--- config.mk ---
export PLATFORM = ihp-sg13g2
export DESIGN_NAME = example_seq_ctrl
export DESIGN_NICKNAME = d
export VERILOG_FILES = /design/src/rtl/example_seq_ctrl.sv
export SDC_FILE = /design/constraint.sdc
export NUM_CORES = 1
export LEC_CHECK = 0
export ABC_AREA = 1
export BUFFER_PORTS_ARGS = -buffer_cell sg13g2_buf_2
export CORE_AREA = 24 24 87 90
export CTS_CLUSTER_SIZE = 4
export DETAILED_ROUTE_END_ITERATION = 7
export DIE_AREA = 0 0 111 114
export GPL_TIMING_DRIVEN = 0
export PLACE_DENSITY_LB_ADDON = 0.25
export SLEW_MARGIN = 10
export SYNTH_ARGS = -nofsm -noshare
export SYNTH_HDL_FRONTEND = slang
export SYNTH_SLANG_ARGS = --single-unit
--- constraint.sdc ---
create_clock -name clk -period 1.61 [get_ports clk]
set_input_delay 0 -clock clk [delete_from_list [all_inputs] [get_ports clk]]
set_output_delay 0 -clock clk [all_outputs]
set_load 0.01 [all_outputs]
--- src/rtl/example_seq_ctrl.sv ---
// example_seq_ctrl
//   Sequencer that walks the five-state example FSM (S0..S4, 3-bit Q)
//   through S0->S1->S2->S3->S4->S0. It drives the FSM's A, B and D
//   inputs, moves to the next step once Q shows the expected state, and
//   flags an error when one step waits too long.
//
// Optional feature macro: EXAMPLE_SEQ_LOOP_EN
//   When defined, the loop_en input exists. With loop_en=1 the walk
//   restarts straight from S_DONE, so back-to-back walks run without
//   returning to IDLE.
//
// Parameters
//   TIMEOUT  most cycles a step may wait for its expected Q (>= 2)
//
// Ports
//   clk       clock, all state on the rising edge
//   rst       asynchronous active-high reset
//   start     level, begins a walk (sampled in IDLE and S_ERR only)
//   abort     level, forces IDLE on the next edge (highest priority)
//   loop_en   (EXAMPLE_SEQ_LOOP_EN only) repeat walks back-to-back
//   q_in      Q output of the driven FSM
//   drv_a     to FSM input A
//   drv_b     to FSM input B
//   drv_d     to FSM input D
//   busy      high in every state except IDLE
//   done      one-cycle pulse after a successful walk
//   err       sticky timeout flag, cleared by the next accepted start
//   err_step  step index (1..5) that timed out, 0 if none
//   step      current step index (IDLE=0 .. DONE=6, ERR=7)
module example_seq_ctrl #(
  parameter int TIMEOUT = 16
) (
  input  logic       clk,
  input  logic       rst,
  input  logic       start,
  input  logic       abort,
`ifdef EXAMPLE_SEQ_LOOP_EN
  input  logic       loop_en,
`endif
  input  logic [2:0] q_in,
  output logic       drv_a,
  output logic       drv_b,
  output logic [3:0] drv_d,
  output logic       busy,
  output logic       done,
  output logic       err,
  output logic [2:0] err_step,
  output logic [2:0] step
);

  localparam int CW = $clog2(TIMEOUT + 1);

  // The encoding equals the externally visible step index.
  typedef enum logic [2:0] {
    S_IDLE = 3'd0,
    S_A    = 3'd1,
    S_D1   = 3'd2,
    S_AB   = 3'd3,
    S_D2   = 3'd4,
    S_RET  = 3'd5,
    S_DONE = 3'd6,
    S_ERR  = 3'd7
  } state_t;

  state_t          r_state;
  state_t          w_next;
  logic [CW-1:0]   r_cnt;
  logic [CW-1:0]   w_cnt_next;
  logic            r_err;
  logic            w_err_next;
  logic [2:0]      r_err_step;
  logic [2:0]      w_err_step_next;
  logic            r_done;
  logic            r_busy;
  logic            r_drv_a;
  logic            r_drv_b;
  logic [3:0]      r_drv_d;

  logic [2:0]      w_exp_q;
  logic            w_exit;
  logic            w_limit;
  logic            w_loop;

`ifdef EXAMPLE_SEQ_LOOP_EN
  assign w_loop = loop_en;
`else
  assign w_loop = 1'b0;
`endif

  // Q value that confirms the FSM reached the state this step is aiming for.
  always_comb begin
    w_exp_q = 3'b000;
    case (r_state)
      S_A:     w_exp_q = 3'b011;
      S_D1:    w_exp_q = 3'b100;
      S_AB:    w_exp_q = 3'b000;
      S_D2:    w_exp_q = 3'b111;
      S_RET:   w_exp_q = 3'b000;
      default: w_exp_q = 3'b000;
    endcase
  end

  assign w_exit  = (q_in == w_exp_q);
  // r_cnt counts edges already spent in the step, so the edge that would
  // make it TIMEOUT is the last one this step is allowed.
  assign w_limit = (r_cnt == CW'(TIMEOUT - 1));

  always_comb begin
    w_next          = r_state;
    w_cnt_next      = r_cnt;
    w_err_next      = r_err;
    w_err_step_next = r_err_step;
    if (abort) begin
      w_next     = S_IDLE;
      w_cnt_next = '0;
    end else begin
      case (r_state)
        S_IDLE, S_ERR: begin
          if (start) begin
            w_next          = S_A;
            w_cnt_next      = '0;
            w_err_next      = 1'b0;
            w_err_step_next = 3'd0;
          end
        end
        S_A, S_D1, S_AB, S_D2, S_RET: begin
          // A matching Q wins over the limit on the same edge.
          if (w_exit) begin
            w_next     = state_t'(r_state + 3'd1);
            w_cnt_next = '0;
          end else if (w_limit) begin
            w_next          = S_ERR;
            w_cnt_next      = '0;
            w_err_next      = 1'b1;
            w_err_step_next = r_state;
          end else begin
            w_cnt_next = r_cnt + CW'(1);
          end
        end
        S_DONE: begin
          w_next     = w_loop ? S_A : S_IDLE;
          w_cnt_next = '0;
        end
      endcase
    end
  end

  // Outputs are registered from the next state, so they line up with step.
  always_ff @(posedge clk or posedge rst) begin
    if (rst) begin
      r_state    <= S_IDLE;
      r_cnt      <= '0;
      r_err      <= 1'b0;
      r_err_step <= 3'd0;
      r_done     <= 1'b0;
      r_busy     <= 1'b0;
      r_drv_a    <= 1'b0;
      r_drv_b    <= 1'b0;
      r_drv_d    <= 4'b0000;
    end else begin
      r_state    <= w_next;
      r_cnt      <= w_cnt_next;
      r_err      <= w_err_next;
      r_err_step <= w_err_step_next;
      r_done     <= (w_next == S_DONE);
      r_busy     <= (w_next != S_IDLE);
      r_drv_a    <= (w_next == S_A) || (w_next == S_AB);
      r_drv_b    <= (w_next == S_AB);
      r_drv_d    <= (w_next == S_D1) ? 4'b0100 :
                    (w_next == S_D2) ? 4'b1000 : 4'b0000;
    end
  end

  assign drv_a    = r_drv_a;
  assign drv_b    = r_drv_b;
  assign drv_d    = r_drv_d;
  assign busy     = r_busy;
  assign done     = r_done;
  assign err      = r_err;
  assign err_step = r_err_step;
  assign step     = r_state;

endmodule
==> results of run 1 <==
[sequential cells by signal (all words and copies together) (netlist names)]
name / count
drv_a: 1
drv_b: 1
r_cnt: 5
busy: 1
step: 3
err: 1
err_step: 3
drv_d: 2
done: 1
[cells by family (layout without fill, tap and decap cells)]
kind of cell    Yosys count  count (layout)
simple gates             77              77
buf+inv                  21              51
flops                    18              18
compound gates           16              16
other cells               1               2
[layout make-up]
| cell class | instances | area share, % |
|---|---|---|
| Buffer | 3 | 2.790 |
| Clock buffer | 5 | 2.113 |
| Clock inverter | 2 | 0.5072 |
| Inverter | 18 | 5.748 |
| Multi-Input combinational cell | 93 | 37.19 |
| Sequential cell | 18 | 41.08 |
| Tie cell | 2 | 0.6762 |
| Timing Repair Buffer | 23 | 9.890 |
[metal layers]
metal | wire [um] | GRT usage (%) | vias up
Metal3 | 1312 | 5.911 | 11
Metal2 | 1735 | 9.371 | 373
Metal4 | 57 | 0 | 0
Metal5 | 0 | 0 | -
Metal1 | - | - | 486
[worst max-delay path, cell delays in order (launching register included)]
cell and delay, ns:
dfrbpq_1 0.22, buf_16 0.09, buf_2 0.13, inv_8 0.04, nand3_1 0.13, nand2_2 0.07
nand2b_2 0.05, nand2_2 0.04, nand2_2 0.06, nand2_1 0.05, nand3_1 0.12, a21oi_1 0.15
nand2_1 0.07, nor2_1 0.05
[power groups by stage]
| stage | sequential (mW) | clock (mW) | combinational [mW] |
|---|---|---|---|
| after floorplan | 0.683 | 0 | 0.0954 |
| after global placement | 0.679 | 0 | 0.138 |
| after detailed placement | 0.680 | 0 | 0.145 |
| after CTS | 0.670 | 0.169 | 0.147 |
| after global routing | 0.674 | 0.188 | 0.164 |
| final | 0.670 | 0.163 | 0.145 |
[worst max-delay path by stage]
stage                           to  slack (ns)  depth (start not counted)
after floorplan               done        0.49                         11
after global placement    drv_d[2]        0.35                         11
after detailed placement  drv_d[3]        0.16                         12
after CTS                 drv_d[3]        0.14                         12
after global routing          done        0.03                         13
final                     drv_d[3]        0.23                         13
[synthesized netlist by cell type]
library cell,instances,area (um2)
buf_1,2,14.52
dfrbpq_1,18,881.8
nand3_1,9,81.65
o21ai_1,7,63.50
nor2_1,19,137.9
nor2_2,2,21.77
inv_8,1,18.14
a21oi_2,1,14.52
a21oi_1,8,72.58
buf_16,1,45.36
inv_1,14,76.20
nor2b_1,1,9.072
nand2_1,30,217.7
inv_2,1,7.258
tielo,1,7.258
inv_4,2,21.77
nand4_1,3,32.66
nand2b_2,2,29.03
nand2_2,10,108.9
nor3_1,1,9.072
[timing repair]
action	CTS	global route
resized for setup	0	1
setup endpoints to repair	0	4
hold endpoints to repair	2	0
hold buffers	1	0
==> metrics.md, run 1 <==
| Metric | Value |
|---|---|
| Final std cells w/o fill | roughly 160 |
| Part of the power in registers | about two thirds |
| TritonCTS clock tree | built |
| Min Hold Slack | around 0.076 ns |
| Mapped Area | 1871 um2 |
| First-pass GRT wire length | ~5100 um |
| P_int | about 780 uW |
| Count of pins over their slew limit | 0 |
| RR Startpoint | step[0] |
| Most frequent cells in the layout | nand2_1, buf_2, nor2_1, dfrbpq_1, inv_1 |
| Maximum root-to-sink buffer count | 2 |
| Clock H-tree levels | 2 |
| Tapcells | 0 |
| Ant. Diodes | 0 |
| Core footprint | about 3800 um2 |
| Worst-Margin Slew | about 0.22 ns |
| Row count | 16 |
| XOR/XNOR Fraction of Synth Area | 0% |
| Area fraction in compound gates after synthesis | 8.050% |
| Register Area | between 800 and 900 um2 |
| Antenna Nets Post-Route | 0 |
| Number of synthesized register bits | 18 |
| Footprint of the multi-input gates | between 700 and 800 um2 |
| Switch Pwr | ~200 uW |
| DRT Pass-1 Iters | 4 |
| Peak VDD IR | 0.003375 V |
| Period utilization | between 80 and 90% |
| CP startpoint kind | flop |
| Gate Count Post-Synth | 133 |
| Area growth from synthesis to layout | 14.74% |
| Initial core utilization | roughly half |
| Ratio of cells with drive above 1 in the final layout | 27.44% |
| DR iter-0 viols | 56 |
| Setup TNS | 0 ns |
| Setup Fix Bufs, Post-CTS | 0 |
| Critical Path Start | step[0] |
| Minimum clock period | 1.379 ns |
| PortBufs | 19 |
| Avg Inst Size Synth | around 14 um2 |
| Via-per-instance ratio | between 5 and 6 |
| # fillers | roughly 220 |
| Ports | 22 |
| Vias in the first global route | around 870 |
| Routability cong. | ~0.5 |
| Chip width | between 100 and 150 um |
| Tot Pwr | about 980 uW |
| WP data required | around 1.7 ns |
| PD cells | between 400 and 500 nW/um2 |
| WL final | approximately 3100 um |
| Critical path class | reg2reg |
| Setup-failing EPs final | 0 |
| RSZ-0062 raised after global routing | no |
| Root buffer cell | buf_2 |
| Final worst setup slack | around 0.23 ns |
| Ys Warns | 1 |
| Post-route cell area | ~2100 um2 |
| Sink Count | 18 |
| Simple-gate area share of the yosys netlist | 34.63% |
| Fmax | just over 0.7 GHz |
| Largest net degree at the start of global routing | 9 |
| Reg2reg end | drv_d[3] |
| Fin. Hold Viols | 0 |
| # nets final | 171 |
| Clk_skew | around 0.01 ns |
| Max-fanout violation count | 0 |
| Initial antenna violation count | 0 |
| Max Cap Viol | 0 |
| Reg2reg path depth | 13 |
| Switching share of total power | 20.21% |
| Area of placed instances | just over 2000 um2 |
| Status | finished clean |
| Pre-CTS WS | roughly 0.16 ns |
| Drt drc | 0 |
| Most common cell after layout, fill and taps aside | nand2_1 |
| Drt wl/cell | 18.93 um |
| Setup crit end kind | flop |
| Unique masters post-synth | 20 |
| Clk Latency, worst-skew pair | approximately 0.19 ns |
| Reg clk slew, reported paths | around 0.050 ns |
| Post-Place Cells | approximately 160 |
| Clk pwr share | between 10% and 20% |
| Main combinational cell family by area after synthesis | simple AND/OR/NAND/NOR gates |
| Dpl hpwl | between 2000 and 3000 um |
| Combinational cell fraction of total power | ~15% |
| Total Routing Usage GR | under 10% |
| Sequential area share after synthesis | 47.14% |
| DIE AREA | roughly 13000 um2 |
| Via Count | 870 |
| Mux share of post-synthesis cell area | 0% |
| Util after Layout | 56.44% |
| HP Class | in2async |
| Flop2flop setup slack | 0.23 ns |
| Leakage power | 114.4 nW |
| Slew HR | between 90% and 100% |
| CP arrival | 1.45 ns |
| CTS Buf Count | 5 |
| CP Max Fanout | 8 |
| Die H | around 110 um |
| GRT Residual Overflow | 0 |
(Power assumes the default switching activity.)
==> inputs of run 2 (changes only) <==
--- a/config.mk
+++ b/config.mk
@@ -13,6 +13,7 @@
 export DIE_AREA = 0 0 111 114
 export GPL_TIMING_DRIVEN = 0
 export PLACE_DENSITY_LB_ADDON = 0.25
+export RECOVER_POWER = 50
 export SLEW_MARGIN = 10
 export SYNTH_ARGS = -nofsm -noshare
 export SYNTH_HDL_FRONTEND = slang
==> metrics.md, run 2 (synthesis gave the netlist of run 1 again) <==
| Metric | Value |
|---|---|
| Max Cap Viol | 0 |
| PD cells | 457.8 nW/um2 |
| GRT Residual Overflow | 0 |
| Leakage power | approximately 110 nW |
| # nets final | roughly 170 |
| Vias in the first global route | slightly below 900 |
| Switch Pwr | just under 200 uW |
| Maximum root-to-sink buffer count | 2 |
| Largest net degree at the start of global routing | 9 |
| Clk Latency, worst-skew pair | between 0.15 and 0.2 ns |
| Worst path top cell family by delay | simple AND/OR/NAND/NOR gates |
| DIE AREA | about 13000 um2 |
| Root buffer cell | buf_2 |
| Ratio of cells with drive above 1 in the final layout | a little under a quarter |
| CP Max Fanout | 8 |
| First-pass GRT wire length | approximately 5000 um |
| Max-fanout violation count | 0 |
| Pre-CTS WS | between 0.15 and 0.2 ns |
| P_int | between 700 and 800 uW |
| Post-route cell area | 2136 um2 |
| Number of cells on the critical path | 13 |
| Clk pwr share | 16.7% |
| Crit path capture | drv_d[3] |
| Crit path largest cell delay | roughly 0.22 ns |
| Initial antenna violation count | 0 |
| Metal3 Wirelength | roughly 1300 um |
| Dpl hpwl | ~2600 um |
| Peak VDD IR | approximately 0.0034 V |
| Post-Place Cells | 156 |
| Ant. Diodes | 0 |
| Die H | approximately 110 um |
| Core footprint | approximately 3800 um2 |
| TritonCTS clock tree | built |
| Flop2flop setup slack | roughly 0.23 ns |
| Setup crit end kind | flop |
| Buf/Inv on CP | 3 |
| CP Cell Sequence | buf_16 > buf_2 > inv_8 > nand3_1 > nand2_2 > nand2b_2 > nand2_2 > nand2_2 > nand2_1 > nand3_1 > a21oi_1 > nand2_1 > nor2_1 |
| Antenna Nets Post-Route | 0 |
| Minimum clock period | between 1 and 1.5 ns |
| WL final | 3099 um |
| Combinational cell fraction of total power | 14.7% |
| Max reg flops | 5 |
| Critical Path Start | step[0] |
| Status | finished clean |
| Row count | 16 |
| Drt wl/cell | around 19 um |
| Slew HR | 91.17% |
| DR iter-0 viols | 57 |
| Fmax | 0.7250 GHz |
| Sink Count | 18 |
| PortBufs | 19 |
| Initial core utilization | ~49% |
| Most used cell, CP | nand2_2 |
| Worst-Margin Slew | about 0.22 ns |
| Clk_skew | between 0.009 and 0.01 ns |
| Final worst setup slack | roughly 0.23 ns |
| Ports | 22 |
| Critical path class | reg2reg |
| Switching share of total power | approximately a fifth |
| CTS Buf Count | 5 |
| Period utilization | 85.67% |
| Area of placed instances | a little over 2000 um2 |
| Chip width | roughly 110 um |
| Drt drc | 0 |
| Tapcells | 0 |
| Part of the power in registers | between 60% and 70% |
| HP Class | in2async |
| Setup-failing EPs final | 0 |
| Setup TNS | 0 ns |
| Area growth from synthesis to layout | 14.16% |
| Most common cell after layout, fill and taps aside | nand2_1 |
| RSZ-0062 raised after global routing | no |
| Routability cong. | around 0.50 |
| Reg2reg end | drv_d[3] |
| Reg2reg path depth | 13 |
| Most frequent cells in the layout | nand2_1, nor2_1, buf_2, dfrbpq_1, inv_1 |
| Critical Path Slowest Stage Cell | dfrbpq_1 |
| Wl on Metal2 | approximately 1700 um |
| CP startpoint kind | flop |
| Reg clk slew, reported paths | around 0.050 ns |
| Final std cells w/o fill | ~160 |
| WP data required | 1.68 ns |
| Fin. Hold Viols | 0 |
| Clock H-tree levels | 2 |
| Total Routing Usage GR | 3.706% |
| DRT Pass-1 Iters | 4 |
| Util after Layout | between 50% and 60% |
| # fillers | 222 |
| Via-per-instance ratio | roughly 5.3 |
| Count of pins over their slew limit | 0 |
| RR Startpoint | step[0] |
| CP arrival | 1.45 ns |
| DR WL Metal4 | 57 um |
| Max Used Layer | Metal4 |
| Biggest register | r_cnt |
| Via Count | between 800 and 900 |
run 2: cell count changes in the layout (fill, tap and decap cells not counted):
| cell | change |
|---|---|
| buf_1 | +6 |
| buf_2 | -6 |
run 2: what timing repair did:
action / 4_1_cts / 5_1_grt
setup endpoints to repair: 0 / 4
gates resized for setup: 0 / 1
setup buffers: 0 / 0
hold buffers: 1 / 0
hold endpoints to repair: 2 / 0
run 2: area by class of cell:
type                    count  area (um2)  share of cell area (%)
plain buffers               3       59.88                   2.804
clock buffers               5       45.36                   2.124
clock inverters             2       10.89                  0.5098
inverters                  18       123.4                   5.777
multi-input cells          93       798.3                   37.38
flip-flops and latches     18       881.8                   41.29
tie cells                   2       14.52                  0.6797
repair buffers             23       201.4                   9.431
run 2: how the worst min path moves through the flow:
stage | from | endpoint | slack [ns] | depth (start not counted)
2_1_floorplan | abort | step[0] | 0.06 | 1
5_1_grt | rst | step[0] | 0.05 | 2
3_5_place_dp | abort | step[0] | 0.19 | 2
6_report | rst | step[1] | 0.07 | 2
3_3_place_gp | abort | step[0] | 0.18 | 2
4_1_cts | rst | step[0] | 0.07 | 2
run 2: layer usage:
metal | vias up | GRT usage, %
Metal1 | 486 | -
Metal2 | 368 | 9.371
Metal3 | 11 | 5.911
Metal4 | 0 | 0
Metal5 | - | 0
run 2: metrics by stage:
stage / power [mW] / hold WS [ns]
2_1_floorplan: 0.7781 / 0.05877
3_3_place_gp: 0.8174 / 0.1808
3_5_place_dp: 0.8249 / 0.1873
4_1_cts: 0.9863 / 0.06703
5_1_grt: 1.025 / 0.05067
6_report: 0.9776 / 0.07435
run 2: power by group through the flow:
stage,sequential [mW],clock (mW),combinational (mW)
finish,0.670,0.164,0.144
global route,0.674,0.188,0.163
CTS,0.670,0.169,0.147
global placement,0.679,0,0.138
detailed placement,0.680,0,0.145
floorplan,0.683,0,0.0954
run 2: worst reg2reg max path, delay by kind of cell, from the launching register on:
kind,cells,stage delay [ns]
compound gates,1,0.15
buf+inv,3,0.26
flops,1,0.22
simple gates,9,0.64
